The PDK used here is IHP SG13G2 with a modified .lib file: the timing, capacitance and power values were changed, while the .lef, .gds and wire RC files are unchanged. All results below are for the modified .lib, and differ from what the original PDK gives.

[src/rtl/pal_cfg_loader.sv]
// pal_cfg_loader: upstream configuration stage for the PAL array.
// Takes W-bit words from a host over valid/ready and shifts exactly
// SR_LEN = 2*N*P + P*M bits, MSB first, onto the PAL serial config chain
// using a self-generated shift clock (2 CLK per bit).
//
// Handshake: a word transfers on a rising CLK edge where WORD_VALID and
// WORD_READY are both 1; WORD_READY depends only on state (high in LOAD),
// never on WORD_VALID, and WORD_VALID outside LOAD is ignored.
//
// Optional feature: define CFG_CRC_EN to build a bit-serial CRC-8
// (poly 0x07, init 0x00) over the shifted stream; otherwise CRC_OUT is 0.
//
// DBG_STATE exposes the FSM state for debug/checker binding.
module pal_cfg_loader #(
    parameter int N = 8,
    parameter int M = 8,
    parameter int P = 8,
    parameter int W = 8
) (
    input  logic         CLK,
    input  logic         RST,
    input  logic         START,
    input  logic [W-1:0] WORD_IN,
    input  logic         WORD_VALID,
    output logic         WORD_READY,
    output logic         BUSY,
    output logic         DONE,
    output logic         CFG_SCLK,
    output logic         CFG_DATA,
    output logic [7:0]   CRC_OUT,
    output logic [2:0]   DBG_STATE
);

    localparam int SR_LEN = 2*N*P + P*M;
    localparam int CW     = $clog2(SR_LEN + 1);
    localparam int BW     = $clog2(W + 1);

    localparam logic [CW-1:0] SR_LEN_C = CW'(SR_LEN);
    localparam logic [BW-1:0] W_C      = BW'(W);

    typedef enum logic [2:0] {
        S_IDLE  = 3'd0,
        S_LOAD  = 3'd1,
        S_SH_LO = 3'd2,
        S_SH_HI = 3'd3,
        S_DONE  = 3'd4
    } state_t;

    state_t        r_state;
    logic          r_busy;
    logic          r_done;
    logic          r_cfg_sclk;
    logic          r_cfg_data;
    logic [W-1:0]  r_word;
    logic [CW-1:0] r_bit_cnt;
    logic [BW-1:0] r_bit_in_word;
    logic [W-1:0]  w_word_shl;

    // Word register shifted by one; its MSB is the next bit to present.
    assign w_word_shl = r_word << 1;

    // Main load sequencer. The bit counters advance on entry to SH_HI so
    // that the exit decision in SH_HI sees the count including the bit
    // the PAL is sampling in that cycle.
    always_ff @(posedge CLK) begin
        if (RST) begin
            r_state       <= S_IDLE;
            r_busy        <= 1'b0;
            r_done        <= 1'b0;
            r_cfg_sclk    <= 1'b0;
            r_cfg_data    <= 1'b0;
            r_word        <= '0;
            r_bit_cnt     <= '0;
            r_bit_in_word <= '0;
        end else begin
            case (r_state)
                S_IDLE: begin
                    if (START) begin
                        r_state   <= S_LOAD;
                        r_busy    <= 1'b1;
                        r_done    <= 1'b0;
                        r_bit_cnt <= '0;
                    end
                end
                S_LOAD: begin
                    if (WORD_VALID) begin
                        r_word        <= WORD_IN;
                        r_cfg_data    <= WORD_IN[W-1];
                        r_bit_in_word <= '0;
                        r_state       <= S_SH_LO;
                    end
                end
                S_SH_LO: begin
                    r_cfg_sclk    <= 1'b1;
                    r_bit_cnt     <= r_bit_cnt + CW'(1);
                    r_bit_in_word <= r_bit_in_word + BW'(1);
                    r_state       <= S_SH_HI;
                end
                S_SH_HI: begin
                    r_cfg_sclk <= 1'b0;
                    if (r_bit_cnt == SR_LEN_C) begin
                        // Whole chain shifted; any leftover low bits of
                        // the final word are simply dropped.
                        r_state <= S_DONE;
                        r_busy  <= 1'b0;
                        r_done  <= 1'b1;
                    end else if (r_bit_in_word == W_C) begin
                        r_state <= S_LOAD;
                    end else begin
                        r_word     <= w_word_shl;
                        r_cfg_data <= w_word_shl[W-1];
                        r_state    <= S_SH_LO;
                    end
                end
                S_DONE: begin
                    r_state <= S_IDLE;
                end
                default: begin
                    r_state <= S_IDLE;
                end
            endcase
        end
    end

`ifdef CFG_CRC_EN
    logic [7:0] r_crc;
    logic       w_crc_fb;
    logic [7:0] w_crc_next;

    assign w_crc_fb   = r_crc[7] ^ r_cfg_data;
    assign w_crc_next = {r_crc[6:0], 1'b0} ^ (w_crc_fb ? 8'h07 : 8'h00);

    // CRC absorbs the presented bit on the same edge the PAL sees SCLK rise.
    always_ff @(posedge CLK) begin
        if (RST) begin
            r_crc <= 8'h00;
        end else if ((r_state == S_IDLE) && START) begin
            r_crc <= 8'h00;
        end else if (r_state == S_SH_LO) begin
            r_crc <= w_crc_next;
        end
    end

    assign CRC_OUT = r_crc;
`else
    assign CRC_OUT = 8'h00;
`endif

    assign WORD_READY = (r_state == S_LOAD);
    assign BUSY       = r_busy;
    assign DONE       = r_done;
    assign CFG_SCLK   = r_cfg_sclk;
    assign CFG_DATA   = r_cfg_data;
    assign DBG_STATE  = r_state;

endmodule

[config.mk]
export PLATFORM = ihp-sg13g2
export DESIGN_NAME = pal_cfg_loader
export DESIGN_NICKNAME = d
export VERILOG_FILES = /design/src/rtl/pal_cfg_loader.sv
export SDC_FILE = /design/constraint.sdc
export NUM_CORES = 1
export LEC_CHECK = 0
export ABC_CLOCK_PERIOD_IN_PS = 1000
export BUFFER_PORTS_ARGS = -buffer_cell sg13g2_buf_4
export CAP_MARGIN = 40
export CORE_MARGIN = 20
export CORE_UTILIZATION = 30
export CTS_CLUSTER_DIAMETER = 40
export CTS_CLUSTER_SIZE = 8
export DETAILED_ROUTE_END_ITERATION = 10
export GPL_TIMING_DRIVEN = 0
export LIB_FILES = /design/modified/sg13g2_stdcell_typ_1p20V_25C.lib
export PLACE_DENSITY = 0.52
export SYNTH_ARGS = -nofsm -noshare
export SYNTH_HDL_FRONTEND = slang
export SYNTH_SLANG_ARGS = --single-unit
[constraint.sdc]
create_clock -name CLK -period 1 [get_ports CLK]
set_clock_uncertainty 0.1 [all_clocks]
set_input_delay 0.15 -clock CLK [delete_from_list [all_inputs] [get_ports CLK]]
set_output_delay 0.15 -clock CLK [all_outputs]
set_load 0.005 [all_outputs]
[ihp-sg13g2_excerpts/config.mk]
# Some lines of ihp-sg13g2/config.mk
# The design's config.mk overrides what is set with ?=.
export DONT_USE_CELLS += \
sg13g2_lgcp_1 \
sg13g2_sighold \
sg13g2_slgcp_1 \
sg13g2_dfrbp_2
export MIN_ROUTING_LAYER    ?= Metal2
export MAX_ROUTING_LAYER    ?= Metal5
[ihp-sg13g2_excerpts/tech.lef]
# Some lines of ihp-sg13g2/lef/sg13g2_tech.lef
LAYER Metal2
  TYPE ROUTING ;
  DIRECTION VERTICAL ;
  PITCH 0.48 ;
  WIDTH 0.20 ;
END Metal2
LAYER Metal3
  TYPE ROUTING ;
  DIRECTION HORIZONTAL ;
  PITCH 0.42 ;
  WIDTH 0.20 ;
END Metal3
LAYER Metal4
  TYPE ROUTING ;
  DIRECTION VERTICAL ;
  PITCH 0.48 ;
  WIDTH 0.20 ;
END Metal4
LAYER Metal5
  TYPE ROUTING ;
  DIRECTION HORIZONTAL ;
  PITCH 0.42 ;
  WIDTH 0.20 ;
END Metal5
# Some lines of ihp-sg13g2/lef/sg13g2_stdcell.lef
SITE CoreSite
  CLASS CORE ;
  SIZE 0.48 BY 3.78 ;
END CoreSite
[ihp-sg13g2_excerpts/setRC.tcl]
# Some lines of ihp-sg13g2/setRC.tcl
# kohm/um and pF/um, for estimates until the routed wires are extracted.
set_layer_rc -layer Metal2 -resistance 2.53519E-03 -capacitance 1.69121E-04
set_layer_rc -layer Metal3 -resistance 1.54329E-03 -capacitance 1.82832E-04
set_layer_rc -layer Metal4 -resistance 6.31424E-04 -capacitance 1.66454E-04
set_layer_rc -layer Metal5 -resistance 6.84051E-04 -capacitance 8.57431E-05
set_wire_rc -signal -resistance 2.07259E-03 -capacitance 1.73072E-04
set_wire_rc -clock -resistance 2.48603E-03 -capacitance 1.44812E-04
[ihp-sg13g2_excerpts/modified/cells.lib]
/* Modified .lib (not the original IHP SG13G2 values) */
/* An excerpt, not the whole library; the values are the modified ones that the flow read. It holds,
   for a selection of cell families, the type with the most instances after synthesis of the first
   run. Some cells of the worst setup path after synthesis of the first run are included. Delay
   tables are given for some arcs of that path, cut to the rows and columns near its slews and
   loads. Of an arc's conditions, only those that set its delay on the path are kept. The other
   tables are samples, cut to their first index points. Everything else is left out. */
/* /design/modified/sg13g2_stdcell_typ_1p20V_25C.lib (modified) */
library (sg13g2_stdcell_typ_1p20V_25C) {
  delay_model : table_lookup;
  capacitive_load_unit (1,pf);
  leakage_power_unit : "1pW";
  time_unit : "1ns";
  voltage_unit : "1V";
  input_threshold_pct_fall : 50;
  input_threshold_pct_rise : 50;
  nom_voltage : 1.2;
  output_threshold_pct_fall : 50;
  output_threshold_pct_rise : 50;
  slew_lower_threshold_pct_fall : 20;
  slew_lower_threshold_pct_rise : 20;
  slew_upper_threshold_pct_fall : 80;
  slew_upper_threshold_pct_rise : 80;
  power_lut_template (POWER_7x7ds1) {
    variable_1 : input_transition_time;
    variable_2 : total_output_net_capacitance;
  }
  lu_table_template (TIMING_DELAY_7x7ds1) {
    variable_1 : input_net_transition;
    variable_2 : total_output_net_capacitance;
  }
  power_lut_template (passive_POWER_7x1ds1) {
    variable_1 : input_transition_time;
  }
  cell (sg13g2_a21oi_1) {
    area : 9.072;
    cell_leakage_power : 81.2787;
    pin (Y) {
      direction : "output";
      function : "!((A1*A2)+B1)";
      max_capacitance : 0.3;
      timing () {
        related_pin : "A1";
        timing_sense : negative_unate;
        timing_type : combinational;
        cell_rise (TIMING_DELAY_7x7ds1) {
          index_1 ("0.0186, 0.0966");
          index_2 ("0.001, 0.0234, 0.039");
          values ( \
            "0.0239242, 0.0911385, 0.137055", \
            "0.0370504, 0.107693, 0.153826" \
          );
        }
      }
    }
    pin (A1) {
      direction : "input";
      capacitance : 0.0037674;
      rise_capacitance : 0.0037324;
      fall_capacitance : 0.0038024;
    }
    pin (A2) {
      direction : "input";
      capacitance : 0.00381186;
      rise_capacitance : 0.00386977;
      fall_capacitance : 0.00375395;
    }
    pin (B1) {
      direction : "input";
      capacitance : 0.00359786;
      rise_capacitance : 0.003686;
      fall_capacitance : 0.00350974;
    }
  }
  cell (sg13g2_and2_1) {
    area : 9.072;
    cell_leakage_power : 111.464;
    pin (X) {
      direction : "output";
      function : "(A*B)";
      max_capacitance : 0.3;
      internal_power () {
        related_pin : "B";
        rise_power (POWER_7x7ds1) {
          index_1 ("0.0186, 0.0966, 0.174");
          index_2 ("0.001, 0.0234");
          values ( \
            "0.00913822, 0.00960888", \
            "0.00884992, 0.00927124", \
            "0.0087974, 0.00914861" \
          );
        }
      }
    }
    pin (A) {
      direction : "input";
      capacitance : 0.00300022;
      rise_capacitance : 0.00300236;
      fall_capacitance : 0.00299807;
    }
    pin (B) {
      direction : "input";
      capacitance : 0.00299262;
      rise_capacitance : 0.00305561;
      fall_capacitance : 0.00292963;
    }
  }
  cell (sg13g2_and3_1) {
    area : 12.7008;
    pin (X) {
      direction : "output";
      function : "(A*B*C)";
      max_capacitance : 0.3;
      timing () {
        related_pin : "C";
        timing_sense : positive_unate;
        timing_type : combinational;
        cell_rise (TIMING_DELAY_7x7ds1) {
          index_1 ("0.0186, 0.0966, 0.174");
          index_2 ("0.001, 0.0234");
          values ( \
            "0.0885508, 0.153359", \
            "0.11352, 0.178889", \
            "0.13139, 0.198013" \
          );
        }
      }
    }
    pin (A) {
      direction : "input";
      capacitance : 0.00299215;
      rise_capacitance : 0.00298375;
      fall_capacitance : 0.00300054;
    }
    pin (B) {
      direction : "input";
      capacitance : 0.002967;
      rise_capacitance : 0.00301671;
      fall_capacitance : 0.0029173;
    }
    pin (C) {
      direction : "input";
      capacitance : 0.00297653;
      rise_capacitance : 0.0030404;
      fall_capacitance : 0.00291265;
    }
  }
  cell (sg13g2_and4_2) {
    area : 16.3296;
    pin (X) {
      direction : "output";
      function : "(A*B*C*D)";
      max_capacitance : 0.6;
      timing () {
        related_pin : "C";
        timing_sense : positive_unate;
        timing_type : combinational;
        cell_rise (TIMING_DELAY_7x7ds1) {
          index_1 ("0.0186, 0.0966");
          index_2 ("0.001, 0.0468");
          values ( \
            "0.141128, 0.226017", \
            "0.166069, 0.251584" \
          );
        }
      }
    }
    pin (A) {
      direction : "input";
      capacitance : 0.00280093;
      rise_capacitance : 0.00279064;
      fall_capacitance : 0.00281123;
    }
    pin (B) {
      direction : "input";
      capacitance : 0.00294124;
      rise_capacitance : 0.00298743;
      fall_capacitance : 0.00289507;
    }
    pin (C) {
      direction : "input";
      capacitance : 0.00293866;
      rise_capacitance : 0.00299577;
      fall_capacitance : 0.00288155;
    }
    pin (D) {
      direction : "input";
      capacitance : 0.00294658;
      rise_capacitance : 0.00301479;
      fall_capacitance : 0.00287836;
    }
  }
  cell (sg13g2_buf_1) {
    area : 7.2576;
    cell_leakage_power : 73.9124;
    pin (X) {
      direction : "output";
      function : "A";
      max_capacitance : 0.3;
      timing () {
        related_pin : "A";
        timing_sense : positive_unate;
        timing_type : combinational;
        cell_rise (TIMING_DELAY_7x7ds1) {
          index_1 ("0.0186, 0.0966");
          index_2 ("0.001, 0.0234, 0.039");
          values ( \
            "0.0248504, 0.0576575, 0.0794455", \
            "0.0414872, 0.074614, 0.0964375" \
          );
        }
      }
    }
    pin (A) {
      direction : "input";
      capacitance : 0.00282924;
      rise_capacitance : 0.00286591;
      fall_capacitance : 0.00279256;
    }
  }
  cell (sg13g2_dfrbpq_1) {
    area : 48.9888;
    cell_leakage_power : 270.573;
    pin (Q) {
      direction : "output";
      function : "IQ";
      max_capacitance : 0.3;
      timing () {
        related_pin : "CLK";
        timing_sense : non_unate;
        timing_type : rising_edge;
        cell_rise (TIMING_DELAY_7x7ds1) {
          index_1 ("0.0186, 0.0966");
          index_2 ("0.001, 0.0234, 0.039");
          values ( \
            "0.0984766, 0.13958, 0.166869", \
            "0.122146, 0.163612, 0.190974" \
          );
        }
      }
    }
    pin (CLK) {
      direction : "input";
      capacitance : 0.0026035;
      rise_capacitance : 0.00279119;
      fall_capacitance : 0.00238453;
      internal_power () {
        rise_power (passive_POWER_7x1ds1) {
          index_1 ("0.0186, 0.0966");
          values ( \
            "0.0192214, 0.0185493" \
          );
        }
      }
    }
    pin (D) {
      direction : "input";
      capacitance : 0.00133444;
      rise_capacitance : 0.00132496;
      fall_capacitance : 0.00134394;
    }
    pin (RESET_B) {
      direction : "input";
      capacitance : 0.00478146;
      rise_capacitance : 0.00479079;
      fall_capacitance : 0.00477368;
    }
    ff (IQ,IQN) {
      clear : "RESET_B'";
      clocked_on : "CLK";
      next_state : "D";
    }
  }
  cell (sg13g2_inv_1) {
    area : 5.4432;
    cell_leakage_power : 50.4026;
    pin (Y) {
      direction : "output";
      function : "!(A)";
      max_capacitance : 0.3;
      timing () {
        related_pin : "A";
        timing_sense : negative_unate;
        timing_type : combinational;
        cell_rise (TIMING_DELAY_7x7ds1) {
          index_1 ("0.0186, 0.0966");
          index_2 ("0.001, 0.0234, 0.039");
          values ( \
            "0.0111049, 0.0458443, 0.069194", \
            "0.02151, 0.0687847, 0.0930647" \
          );
        }
      }
    }
    pin (A) {
      direction : "input";
      capacitance : 0.00372769;
      rise_capacitance : 0.00379496;
      fall_capacitance : 0.00366042;
    }
  }
  cell (sg13g2_mux2_1) {
    area : 18.144;
    cell_leakage_power : 201.998;
    pin (X) {
      direction : "output";
      function : "(!S*A0)+(S*A1)";
      max_capacitance : 0.3;
      timing () {
        related_pin : "S";
        timing_sense : negative_unate;
        timing_type : combinational;
        when : "(A0 * !A1)";
        cell_fall (TIMING_DELAY_7x7ds1) {
          index_1 ("0.0186, 0.0966");
          index_2 ("0.001, 0.0234");
          values ( \
            "0.120588, 0.178075", \
            "0.149633, 0.207057" \
          );
        }
      }
      internal_power () {
        related_pin : "S";
        rise_power (POWER_7x7ds1) {
          index_1 ("0.0186, 0.0966, 0.174");
          index_2 ("0.001, 0.0234");
          values ( \
            "0.0171551, 0.0178744", \
            "0.0169825, 0.0176653", \
            "0.0169235, 0.0174725" \
          );
        }
      }
    }
    pin (A0) {
      direction : "input";
      capacitance : 0.00261372;
      rise_capacitance : 0.00265363;
      fall_capacitance : 0.0025738;
    }
    pin (A1) {
      direction : "input";
      capacitance : 0.00271153;
      rise_capacitance : 0.00275129;
      fall_capacitance : 0.00267178;
    }
    pin (S) {
      direction : "input";
      capacitance : 0.00474729;
      rise_capacitance : 0.00479079;
      fall_capacitance : 0.00470379;
    }
  }
  cell (sg13g2_nand2_1) {
    area : 7.2576;
    cell_leakage_power : 77.9958;
    pin (Y) {
      direction : "output";
      function : "!(A*B)";
      max_capacitance : 0.3;
      timing () {
        related_pin : "A";
        timing_sense : negative_unate;
        timing_type : combinational;
        cell_rise (TIMING_DELAY_7x7ds1) {
          index_1 ("0.0186, 0.0966, 0.174");
          index_2 ("0.001, 0.0234");
          values ( \
            "0.020219, 0.0773057", \
            "0.038898, 0.115267", \
            "0.0482196, 0.145344" \
          );
        }
      }
    }
    pin (A) {
      direction : "input";
      capacitance : 0.00265506;
      rise_capacitance : 0.00269343;
      fall_capacitance : 0.00261668;
    }
    pin (B) {
      direction : "input";
      capacitance : 0.00273987;
      rise_capacitance : 0.00284835;
      fall_capacitance : 0.00263138;
    }
  }
  cell (sg13g2_nor2b_1) {
    area : 9.072;
    cell_leakage_power : 75.5496;
    pin (Y) {
      direction : "output";
      function : "!(A+!B_N)";
      max_capacitance : 0.3;
      timing () {
        related_pin : "A";
        timing_sense : negative_unate;
        timing_type : combinational;
        cell_rise (TIMING_DELAY_7x7ds1) {
          index_1 ("0.0186, 0.0966, 0.174");
          index_2 ("0.001, 0.0234");
          values ( \
            "0.0314366, 0.149598", \
            "0.0518461, 0.18099", \
            "0.0628485, 0.210754" \
          );
        }
      }
    }
    pin (A) {
      direction : "input";
      capacitance : 0.00309889;
      rise_capacitance : 0.00317722;
      fall_capacitance : 0.00302055;
    }
    pin (B_N) {
      direction : "input";
      capacitance : 0.00240189;
      rise_capacitance : 0.0024339;
      fall_capacitance : 0.00236988;
    }
  }
  cell (sg13g2_o21ai_1) {
    area : 9.072;
    cell_leakage_power : 112.71;
    pin (Y) {
      direction : "output";
      function : "!((A1+A2)*B1)";
      max_capacitance : 0.3;
      timing () {
        related_pin : "A1";
        timing_sense : negative_unate;
        timing_type : combinational;
        cell_rise (TIMING_DELAY_7x7ds1) {
          index_1 ("0.0186, 0.0966, 0.174");
          index_2 ("0.001, 0.0234, 0.039");
          values ( \
            "0.0427786, 0.143121, 0.21183", \
            "0.0610229, 0.16386, 0.23275", \
            "0.0728858, 0.18161, 0.250751" \
          );
        }
      }
    }
    pin (A1) {
      direction : "input";
      capacitance : 0.00306811;
      rise_capacitance : 0.0031524;
      fall_capacitance : 0.00298382;
    }
    pin (A2) {
      direction : "input";
      capacitance : 0.00303995;
      rise_capacitance : 0.00321006;
      fall_capacitance : 0.00286983;
    }
    pin (B1) {
      direction : "input";
      capacitance : 0.00292076;
      rise_capacitance : 0.00300265;
      fall_capacitance : 0.00283887;
    }
  }
  cell (sg13g2_or3_1) {
    area : 12.7008;
    cell_leakage_power : 57.3038;
    pin (X) {
      direction : "output";
      function : "(A+B+C)";
      max_capacitance : 0.3;
      timing () {
        related_pin : "A";
        timing_sense : positive_unate;
        timing_type : combinational;
        cell_rise (TIMING_DELAY_7x7ds1) {
          index_1 ("0.0186, 0.0966, 0.174");
          index_2 ("0.001, 0.0234, 0.039");
          values ( \
            "0.0322782, 0.0660985, 0.0879535", \
            "0.052721, 0.0867385, 0.108574", \
            "0.0666195, 0.101183, 0.122999" \
          );
        }
      }
    }
    pin (A) {
      direction : "input";
      capacitance : 0.00241263;
      rise_capacitance : 0.00242247;
      fall_capacitance : 0.0024028;
    }
    pin (B) {
      direction : "input";
      capacitance : 0.0023507;
      rise_capacitance : 0.00238487;
      fall_capacitance : 0.00231652;
    }
    pin (C) {
      direction : "input";
      capacitance : 0.00223486;
      rise_capacitance : 0.00232443;
      fall_capacitance : 0.00214531;
    }
  }
  cell (sg13g2_tiehi) {
    area : 7.2576;
    cell_leakage_power : 28.4524;
    pin (L_HI) {
      direction : "output";
      function : "1";
    }
  }
  cell (sg13g2_xnor2_1) {
    area : 14.5152;
    cell_leakage_power : 93.4882;
    pin (Y) {
      direction : "output";
      function : "!(A^B)";
      max_capacitance : 0.3;
      timing () {
        related_pin : "A";
        timing_sense : non_unate;
        timing_type : combinational;
        cell_rise (TIMING_DELAY_7x7ds1) {
          index_1 ("0.0186, 0.0966");
          index_2 ("0.001, 0.0234, 0.039");
          values ( \
            "0.0331816, 0.113713, 0.168572", \
            "0.0499821, 0.133336, 0.188416" \
          );
        }
      }
    }
    pin (A) {
      direction : "input";
      capacitance : 0.00601532;
      rise_capacitance : 0.00605083;
      fall_capacitance : 0.0059798;
    }
    pin (B) {
      direction : "input";
      capacitance : 0.00544449;
      rise_capacitance : 0.00546728;
      fall_capacitance : 0.0054217;
    }
  }
}
Results with the modified .lib:
# --- Use of the excerpt's cells after synthesis of the first run ---
synth_cell_usage:
  columns: ["cell", "n", "area_um2"]
  rows:
  - ["dfrbpq_1", 26, 1273.7]
  - ["mux2_1", 15, 272.2]
  - ["and2_1", 13, 117.9]
  - ["nor2b_1", 13, 117.9]
  - ["buf_1", 13, 94.3]
  - ["a21oi_1", 11, 99.8]
  - ["o21ai_1", 9, 81.6]
  - ["nand2_1", 8, 58.1]
  - ["inv_1", 7, 38.1]
  - ["xnor2_1", 3, 43.5]
  - ["and3_1", 2, 25.4]
  - ["and4_2", 1, 16.3]
  - ["or3_1", 1, 12.7]
  - ["tiehi", 1, 7.3]
  - ["other types (15)", 49, 491.6]
  - ["all cells", 172, 2750.6]

# --- Worst setup path after synthesis of the first run, arc by arc ---
# Ideal clock, no wire load.
synth_launch:
  path_type: "reg2reg"
  launch_clock_arrival_ns: 0.0000
synth_path_arcs:
  columns: ["cell", "arc", "edges", "input_transition_ns", "fanout", "output_load_pF", "cell_delay_ns"]
  rows:
  - ["dfrbpq_1", "CLK -> Q", "rise -> rise", 0.0000, 4, 0.0151, 0.1186]
  - ["and4_2", "C -> X", "rise -> rise", 0.0448, 5, 0.0147, 0.1750]
  - ["and3_1", "C -> X", "rise -> rise", 0.0559, 2, 0.0069, 0.1177]
  - ["and3_1", "C -> X", "rise -> rise", 0.0408, 2, 0.0080, 0.1158]
  - ["mux2_1", "S -> X", "rise -> fall", 0.0445, 1, 0.0013, 0.1311]
synth_capture:
  arrival_time_ns: 0.6582
  t_required_ns: 0.8243
  slack_ns: 0.1661

Results with the modified .lib:
==> results by group, run 1 <==
Worst setup path
  – CP Data Required Time: 0.92 ns
  – Worst-path maximum fanout: 8
  – Setup crit start kind: flop
  – Worst path max stage delay: 0.17 ns
  – Critical Path Slowest Stage Cell: mux2_1
  – Worst EP arrival: 0.82 ns
  – Crit path max-delay family: multiplexers
  – Critical path class: reg2reg
  – R2r setup slk: roughly 0.095 ns
  – Critical Path End Type: flop
  – CP bufs+invs: 2
  – Crit-path cells: buf_1 > nand3b_1 > buf_1 > mux2_1 > and2_1 > mux2_1

Placed design
  – I/O Buffers: 19
  – Worst slack, placed: 0.00519 ns
  – RePlAce Congestion: 0.484
  – Final HPWL DP: 3880 um

Flow run
  – MaxCap Viol Count: 0

CTS
  – Clock transition at path regs: roughly 0.020 ns
  – Hold Buf Count CTS: 0
  – Worst-skew pair later-pin latency: 0.10 ns
  – CTS root buf: buf_4
  – Clock sink total: 26
  – Postcts setup bufs: 1
  – CTS tree: done
  – TritonCTS Buffers: 5
  – CTS resizes: 0
  – CTS HTree Levels: 2
  – Worst-case clock buffer depth: 2

Yosys
  – Top-count cell post-synth: dfrbpq_1
  – Cell Area, Synth: 2750 um2
  – Gate Count Post-Synth: 172
  – Syn_area_per_cell: 16.0 um2
  – Count of state elements after synthesis: 26
  – Post-synthesis sequential area ratio: 46.3%
  – Synth top cells by count: dfrbpq_1 (26), mux2_1 (15)
  – Post-synthesis cell type count: 29
  – Synth top area share: between 40% and 50%
  – Synth area leaders: dfrbpq_1 (46%), mux2_1 (9.9%), and2_1 (4.3%)
  – Main flop type after synthesis: dfrbpq_1
  – Dominant cell type by area after synthesis: dfrbpq_1
  – YS warnings: 1

Routing
  – Vias: roughly 1200
  – Via-to-Cell Ratio: 5.11
  – Total wire length: about 5000 um
  – DR DRC count: 0
  – Post-route ant nets: 0
  – DRT iter0 DRCs: 52
  – DR WL/cell: roughly 21 um
  – Initial DRT Pass Iterations: 4

STA
  – Worst Tran Pin Value: 0.159 ns
  – Max Fclk: 1100 MHz
  – Fin. max-slew vios: 0
  – Tmin final: 0.905 ns
  – Worst Slack Setup Final: roughly 0.095 ns
  – RSZ-0062 raised after global routing: false
  – Setup TNS: 0 ns
  – Final Setup Violations: 0
  – Max-fanout violation count: 0
  – Final Cycle Share: a little over 90%
  – Slew headroom: between 90 and 100%
  – Hold Vio Cnt, Final: 0

Layout
  – Nets: between 200 and 300
  – Diodes inserted: 0
  – Area delta synth->final: 23.7%
  – Share of layout cells above drive strength 1: 12.6%

Power
  – Leak Pwr: 173 nW
  – Peak VDD IR: between 0.005 and 0.006 V
  – PD cells: 1030 nW/um2

Floorplan
  – # IOs: 28
  – Core Rows: 24
  – Tap cells: 0
  – Die height: ~140 um
  – Die X-Extent: 136 um
  – Total die area: roughly 18000 um2
  – Core area: 8670 um2
  – Initial Utilization: 31.7%

Outcome
  – Status: completed

Global route
  – Vias in the first global route: 1357
  – Largest net degree at the start of global routing: 9
  – Number of antenna violations at the first check in global routing: 0
  – Grt total ovfl: 0
  – First-pass GRT wire length: 8100 um
  – GRT Resource Usage Total: 4.08%

Hold path
  – Hold WC Path Type: in2reg
==> layer usage <==
metal   track usage, %  up-vias  wire length [um]
Metal5               0        -                 3
Metal4               0        2                36
Metal3            7.27       14              2460
Metal2            9.27      503              2510
Metal1               -      697                 -
==> sequential cells by signal, summed over array words and instances (netlist names) <==
| name | flops |
|---|---|
| BUSY | 1 |
| DBG_STATE | 3 |
| CFG_SCLK | 1 |
| DONE | 1 |
| r_word | 7 |
| CFG_DATA | 1 |
| r_bit_in_word | 4 |
| r_bit_cnt | 8 |
==> report_power, final <==
part / internal, mW / total [mW] / switching [mW]
Combinational: 0.228 / 0.379 / 0.152
Clock: 0.307 / 0.538 / 0.231
Sequential: 2.57 / 2.59 / 0.0256
==> final timing paths <==
path,depth (start not counted),endpoint,startpoint
worst max-delay path,6,r_word[3]$_SDFFE_PP0P_,DBG_STATE[2]$_SDFFE_PP0P_
worst min-delay path,3,r_word[0]$_SDFFE_PP0P_,WORD_IN[0]
worst max register to register,6,r_word[3]$_SDFFE_PP0P_,DBG_STATE[2]$_SDFFE_PP0P_
worst min register to register,2,BUSY$_SDFFE_PP0P_,BUSY$_SDFFE_PP0P_
==> area by class of cell <==
class                      count  area [um2]
buffer                        14         103
inverter                       7        38.1
clock buffer                   7        87.1
multi-input combinational    123        1320
tie                           34         247
fill                         575        5260
sequential                    26        1270
timing repair buffer          27         334
==> logic make-up after synthesis <==
logic type             count (synthesis)  synth area share [%]
AO/OA/AOI/OAI                         28                  10.3
XOR/XNOR                               3                  1.58
buffers and inverters                 21                  5.15
flip-flops                            26                  46.3
multiplexers                          15                  9.89
other                                  2                 0.528
AND/OR/NAND/NOR                       77                  26.3
==> layout by cell type, fill, tap and decap left out, types with 4 or more instances in the layout <==
master / Yosys / layout
tiehi: 1 / 26
dfrbpq_1: 26 / 26
a21o_1: 4 / 4
o21ai_1: 9 / 9
and2_1: 13 / 13
buf_1: 13 / 23
nor2b_1: 13 / 13
buf_4: 0 / 24
inv_1: 7 / 7
nor2_1: 13 / 13
nor3_1: 5 / 5
tielo: 1 / 8
nand2_1: 8 / 8
nand3b_1: 5 / 5
mux2_1: 15 / 15
a21oi_1: 11 / 11
==> worst reg2reg max path: cells and delay by family (launching register included) <==
kind                   cells  stage delay (ns)
buffers and inverters      2             0.19
AND/OR/NAND/NOR            2             0.16
multiplexers               2             0.26
flip-flops                 1             0.12
==> through the flow <==
step	power (mW)	instance area, um2	cells	hold slack, ns	util [%]
floorplan	2.85	2980	204	0.0674	-
finish	3.51	3400	238	0.0599	39.3
CTS	3.54	3400	238	0.0561	39.3
detailed placement	2.99	3310	230	0.0817	38.2
global route	3.61	3400	238	0.0684	39.3
global placement	2.98	3260	223	0.0828	37.6
No activity file was read; power rests on OpenSTA's default activity.
==> run 2, diff against run 1 <==
- ABC_CLOCK_PERIOD_IN_PS: 1000 -> 950
- clock period: 1 -> 0.95 ns (I/O delays scaled with it)
Results with the modified .lib:
==> results by group, run 2 (same netlist as run 1, synthesis figures left out) <==
Outcome
  – Status: completed

STA
  – RSZ-0062 raised after global routing: false
  – Worst Tran Pin Value: 0.167 ns
  – Max-fanout violation count: 0
  – Hold Worst Slack: 0.0526 ns
  – Final Cycle Share: between 90% and 100%
  – Hold Vio Cnt, Final: 0
  – Final Setup Violations: 0
  – Slew headroom: ~93%
  – Fin. max-slew vios: 0
  – Max Fclk: 1120 MHz
  – Tmin final: 0.893 ns

Floorplan
  – Die X-Extent: 136 um
  – Die height: 136 um
  – Core Rows: 24
  – Tap cells: 0
  – Core area: roughly 8700 um2
  – Total die area: 18400 um2
  – # IOs: 28
  – Initial Utilization: 31.7%

Hold path
  – Hold WC Path Type: in2reg

Power
  – Peak VDD IR: 0.00582 V
  – Clock Power Share: 15.3%
  – Psw: 0.434 mW
  – Sequential Power Share: ~74%
  – PD cells: 1080 nW/um2
  – Leak Pwr: 172 nW
  – Comb pwr share: between 10% and 20%
  – Switching share of power: between 10% and 20%
  – P_int: 3.28 mW

Worst setup path
  – Worst EP arrival: about 0.8 ns
  – Critical Path End Type: flop
  – Worst-path maximum fanout: 6
  – Critical path class: reg2reg
  – CP Data Required Time: about 0.87 ns
  – Setup crit start kind: flop

Layout
  – Share of layout cells above drive strength 1: 13.3%
  – Commonest cells after routing, fill and taps aside: dfrbpq_1 (26), tiehi (26), buf_4 (25)
  – Largest Register: r_bit_cnt
  – Area delta synth->final: 24.6%
  – Diodes inserted: 0
  – Finished Layout Cells: 240
  – Max reg flops: 8
  – Nets: between 200 and 300
  – Top Registers: r_bit_cnt (8), r_word (7), r_bit_in_word (4)

CTS
  – Worst-case clock buffer depth: 2
  – CTS root buf: buf_4
  – TritonCTS Buffers: 5
  – Worst-skew pair later-pin latency: 0.10 ns
  – Clock sink total: 26
  – CTS HTree Levels: 2
  – Clock transition at path regs: ~0.030 ns
  – CTS tree: done

Global route
  – First-pass GRT wire length: 8100 um
  – GRT Resource Usage Total: a little over 4%
  – Vias in the first global route: around 1400
  – Largest net degree at the start of global routing: 9
  – Grt total ovfl: 0
  – Number of antenna violations at the first check in global routing: 0

Routing
  – WL Metal2: around 2500 um
  – Via-to-Cell Ratio: 5.08
  – Initial DRT Pass Iterations: 4
  – Total wire length: 5030 um
  – DR top layer: Metal5
  – DR WL/cell: 20.9 um
  – Routed wl Metal4: about 26 um
  – DRT iter0 DRCs: between 60 and 70
  – Vias: 1220
  – DR DRC count: 0
  – Post-route ant nets: 0
  – Wire length on Metal3: 2450 um

Placed design
  – Cells after DPL: 230
  – RePlAce Congestion: 0.484
  – Final HPWL DP: 3880 um
  – I/O Buffers: 19

Flow run
  – MaxCap Viol Count: 0
-- run 2: changes by cell type in the layout (fill, tap and decap cells not counted) --
cell / previous run / this run
buf_4: 24 / 25
buf_2: 1 / 2
-- run 2: path summary, 6_finish.rpt --
check / from / endpoint / slack [ns] / cells past startpoint
setup / recovery: r_bit_cnt[1]$_SDFFE_PP0P_ / r_bit_cnt[7]$_SDFFE_PP0P_ / 0.06 / 4
hold / removal: WORD_IN[0] / r_word[0]$_SDFFE_PP0P_ / 0.05 / 3
setup reg to reg: r_bit_cnt[1]$_SDFFE_PP0P_ / r_bit_cnt[7]$_SDFFE_PP0P_ / 0.06 / 4
hold reg to reg: BUSY$_SDFFE_PP0P_ / BUSY$_SDFFE_PP0P_ / 0.08 / 2
-- run 2: per-layer routing --
metal,global-route usage (%),vias to the layer above
Metal1,-,702
Metal2,9.27,507
Metal3,7.27,9
Metal4,0,2
Metal5,0,-
-- run 2: worst max-delay path: stages, from the launching register on --
cell and delay [ns]:
dfrbpq_1 0.14, and4_2 0.19, and3_1 0.13, and3_1 0.12, mux2_1 0.13
-- run 2: power groups by stage --
stage / combinational, mW / clock, mW / sequential, mW
after floorplan: 0.258 / 0 / 2.75
after global placement: 0.376 / 0 / 2.76
after detailed placement: 0.397 / 0 / 2.75
after CTS: 0.403 / 0.597 / 2.73
after global routing: 0.451 / 0.631 / 2.73
final: 0.412 / 0.569 / 2.73
-- run 2: cell type report --
cell class / instances / area [um2]
plain buffers: 14 / 105
clock buffers: 7 / 87.1
fillers: 572 / 5240
inverters: 7 / 38.1
multi-input cells: 123 / 1320
flip-flops and latches: 26 / 1270
tie cells: 34 / 247
repair buffers: 29 / 356
-- run 2: stage by stage --
step	TNS, ns	worst slack [ns]	area (um2)	util (%)	power (mW)
after floorplan	0	0.116	2980	-	3.00
after global routing	0	0.0172	3430	39.6	3.81
after global placement	-0.0411	-0.0411	3260	37.6	3.13
final	0	0.0572	3430	39.6	3.71
after detailed placement	-0.0448	-0.0448	3310	38.2	3.15
after CTS	0	0.0152	3400	39.3	3.73
-- run 2: what timing repair did --
item | in CTS | in global routing
hold buffers | 0 | 0
gates cloned | 0 | 0
setup endpoints to repair | 1 | 3
pin swaps | 1 | 0
setup buffers | 1 | 2
endpoints found under the hold margin | 0 | 0
resized for setup | 0 | 1
==> run 3, diff against run 2 <==
--- a/config.mk
+++ b/config.mk
@@ -11,3 +11,3 @@
 export CORE_MARGIN = 20
-export CORE_UTILIZATION = 30
+export CORE_UTILIZATION = 35
 export CTS_CLUSTER_DIAMETER = 40
@@ -17,3 +17,4 @@
 export LIB_FILES = /design/modified/sg13g2_stdcell_typ_1p20V_25C.lib
-export PLACE_DENSITY = 0.52
+export MAX_ROUTING_LAYER = Metal4
+export PLACE_DENSITY = 0.58
 export SYNTH_ARGS = -nofsm -noshare
==> constraint.sdc (replaced) <==
create_clock -name CLK -period 0.95 [get_ports CLK]
set_clock_uncertainty 0.1 [all_clocks]
set_input_delay 0.095 -clock CLK [delete_from_list [all_inputs] [get_ports CLK]]
set_output_delay 0.095 -clock CLK [all_outputs]
set_load 0.005 [all_outputs]
Results with the modified .lib:
==> results by group, run 3 (same netlist as run 1, synthesis figures left out) <==
CTS
  – CTS root buf: buf_4
  – Clock transition at path regs: 0.02 ns
  – CTS tree: done
  – Worst-case clock buffer depth: 2
  – Clock sink total: 26
  – Worst-skew pair later-pin latency: about 0.09 ns
  – CTS HTree Levels: 2
  – TritonCTS Buffers: 5

Hold path
  – End of the worst hold path: DBG_STATE[0]$_SDFFE_PP0P_
  – Hold WC Path Type: in2reg
  – WHS Path Cells: 3
  – HP Start: START

Global route
  – Grt total ovfl: 0
  – GRT Metal4 Usage: 0%
  – Vias in the first global route: 1341
  – GRT Resource Usage Total: 6.22%
  – First-pass GRT wire length: 8060 um
  – Number of antenna violations at the first check in global routing: 0
  – Largest net degree at the start of global routing: 9
  – Metal3 Use GR: 7.78%
  – Busiest grt layer: Metal2
  – GR Util Metal2: 10.4%

Power
  – Peak VDD IR: 0.00923 V
  – Sequential Power Share: between 70% and 80%
  – Power, Total: 3.71 mW
  – Leak Pwr: 132 nW
  – PD cells: 1070 nW/um2
  – P_int: 3.28 mW
  – Switching share of power: a little under an eighth
  – Comb pwr share: between 10% and 20%
  – Clock Power Share: 15.0%
  – Psw: 0.426 mW

Worst setup path
  – R2r startpoint: DBG_STATE[2]$_SDFFE_PP0P_
  – CP Data Required Time: 0.87 ns
  – Critical Path End Type: flop
  – R2r setup slk: between 0.05 and 0.06 ns
  – RR Endpoint: r_word[4]$_SDFFE_PP0P_
  – Worst EP arrival: 0.82 ns
  – Worst-path maximum fanout: 8
  – Cells on worst reg2reg path: 6
  – Critical path class: reg2reg
  – Setup crit start kind: flop

Layout
  – Nets: 254
  – Share of layout cells above drive strength 1: 13.2%
  – Final instance area: 3450 um2
  – Commonest non-fill, non-tap cell in the layout: tiehi
  – Max reg flops: 8
  – Diodes inserted: 0
  – Final core occ: 47.0%
  – Largest Register: r_bit_cnt
  – Top Registers: r_bit_cnt (8), r_word (7), r_bit_in_word (4)
  – Commonest cells after routing, fill and taps aside: tiehi (26), dfrbpq_1 (25), buf_1 (25), buf_4 (25), mux2_1 (15)
  – Fill cell count: 450
  – Finished Layout Cells: 242
  – Area delta synth->final: 25.5%

Placed design
  – RePlAce Congestion: 0.607
  – Cells after DPL: 230
  – Cell Area, Placed: 3310 um2
  – I/O Buffers: 19
  – Final HPWL DP: around 3800 um

Floorplan
  – Tap cells: 0
  – Core Rows: 22
  – Die height: 129 um
  – Total die area: between 15000 and 20000 um2
  – Die X-Extent: between 100 and 150 um
  – Initial Utilization: between 30% and 40%
  – # IOs: 28
  – Core area: 7340 um2

STA
  – Final Setup Violations: 0
  – Final Cycle Share: 94.4%
  – Max-fanout violation count: 0
  – Hold Worst Slack: roughly 0.031 ns
  – Worst Tran Pin Value: roughly 0.16 ns
  – Hold Vio Cnt, Final: 0
  – Fin. max-slew vios: 0
  – Tmin final: approximately 0.90 ns
  – RSZ-0062 raised after global routing: false
  – Slew headroom: a little over 90%
  – Max Fclk: 1110 MHz

Routing
  – DR WL/cell: between 20 and 25 um
  – Post-route ant nets: 0
  – Via-to-Cell Ratio: 5.11
  – Total wire length: 4940 um
  – DR DRC count: 0
  – Initial DRT Pass Iterations: 5
  – DRT iter0 DRCs: 36
  – Vias: 1237

Outcome
  – Status: completed

Flow run
  – MaxCap Viol Count: 0
run 3: cell types whose count changed in the layout (fill, tap and decap cells not counted), sizes merged:
cell / delta
buf: +1
dlygate4sd3: +1
run 3: timing repair:
action                                  4_1_cts  5_1_grt
resized for setup                             0        1
endpoints found under the setup margin        1        4
hold buffers                                  0        1
endpoints found under the hold margin         0        1
setup buffers                                 1        3
pin swaps                                     1        0
run 3: layout make-up:
class	count	area (um2)	area share [%]
multi-input combinational	123	1320	38.3
clock buffer	7	87.1	2.52
buffer	14	103	3.00
tie	34	247	7.15
inverter	7	38.1	1.10
sequential	26	1280	37.0
timing repair buffer	31	379	11.0
run 3: per-stage QoR:
step	TNS (ns)	setup slack [ns]
2_1_floorplan	0	0.116
3_3_place_gp	-0.0348	-0.0348
3_5_place_dp	-0.0301	-0.0301
4_1_cts	0	0.0422
5_1_grt	0	0.00126
6_report	0	0.0531
run 3: worst max path at each step:
stage                                         start                             to  slack (ns)
after global placement    DBG_STATE[2]$_SDFFE_PP0P_      r_bit_cnt[7]$_SDFFE_PP0P_       -0.03
after global routing      DBG_STATE[1]$_SDFFE_PP0P_  r_bit_in_word[2]$_SDFFE_PP0P_       0.001
after detailed placement  DBG_STATE[2]$_SDFFE_PP0P_      r_bit_cnt[7]$_SDFFE_PP0P_       -0.03
final                     DBG_STATE[2]$_SDFFE_PP0P_         r_word[4]$_SDFFE_PP0P_        0.05
after floorplan           r_bit_cnt[2]$_SDFFE_PP0P_      r_bit_cnt[7]$_SDFFE_PP0P_        0.12
after CTS                 DBG_STATE[2]$_SDFFE_PP0P_      r_bit_cnt[7]$_SDFFE_PP0P_        0.04
run 3: critical path, cell delays in order, from the launching register on:
cell and delay (ns):
dfrbpq_1 0.13, buf_1 0.09, nand3b_1 0.08, buf_1 0.10
mux2_1 0.16, and2_1 0.07, mux2_1 0.09
run 3: power by group through the flow:
stage	combinational [mW]	sequential, mW	clock [mW]
floorplan	0.258	2.75	0
global placement	0.376	2.76	0
detailed placement	0.397	2.75	0
CTS	0.404	2.73	0.581
global route	0.456	2.73	0.625
finish	0.419	2.73	0.557
run 3: layer usage:
metal	routed length (um)	share of wire, %
Metal5	0	0
Metal4	11	0.22
Metal3	2330	47
Metal2	2590	53
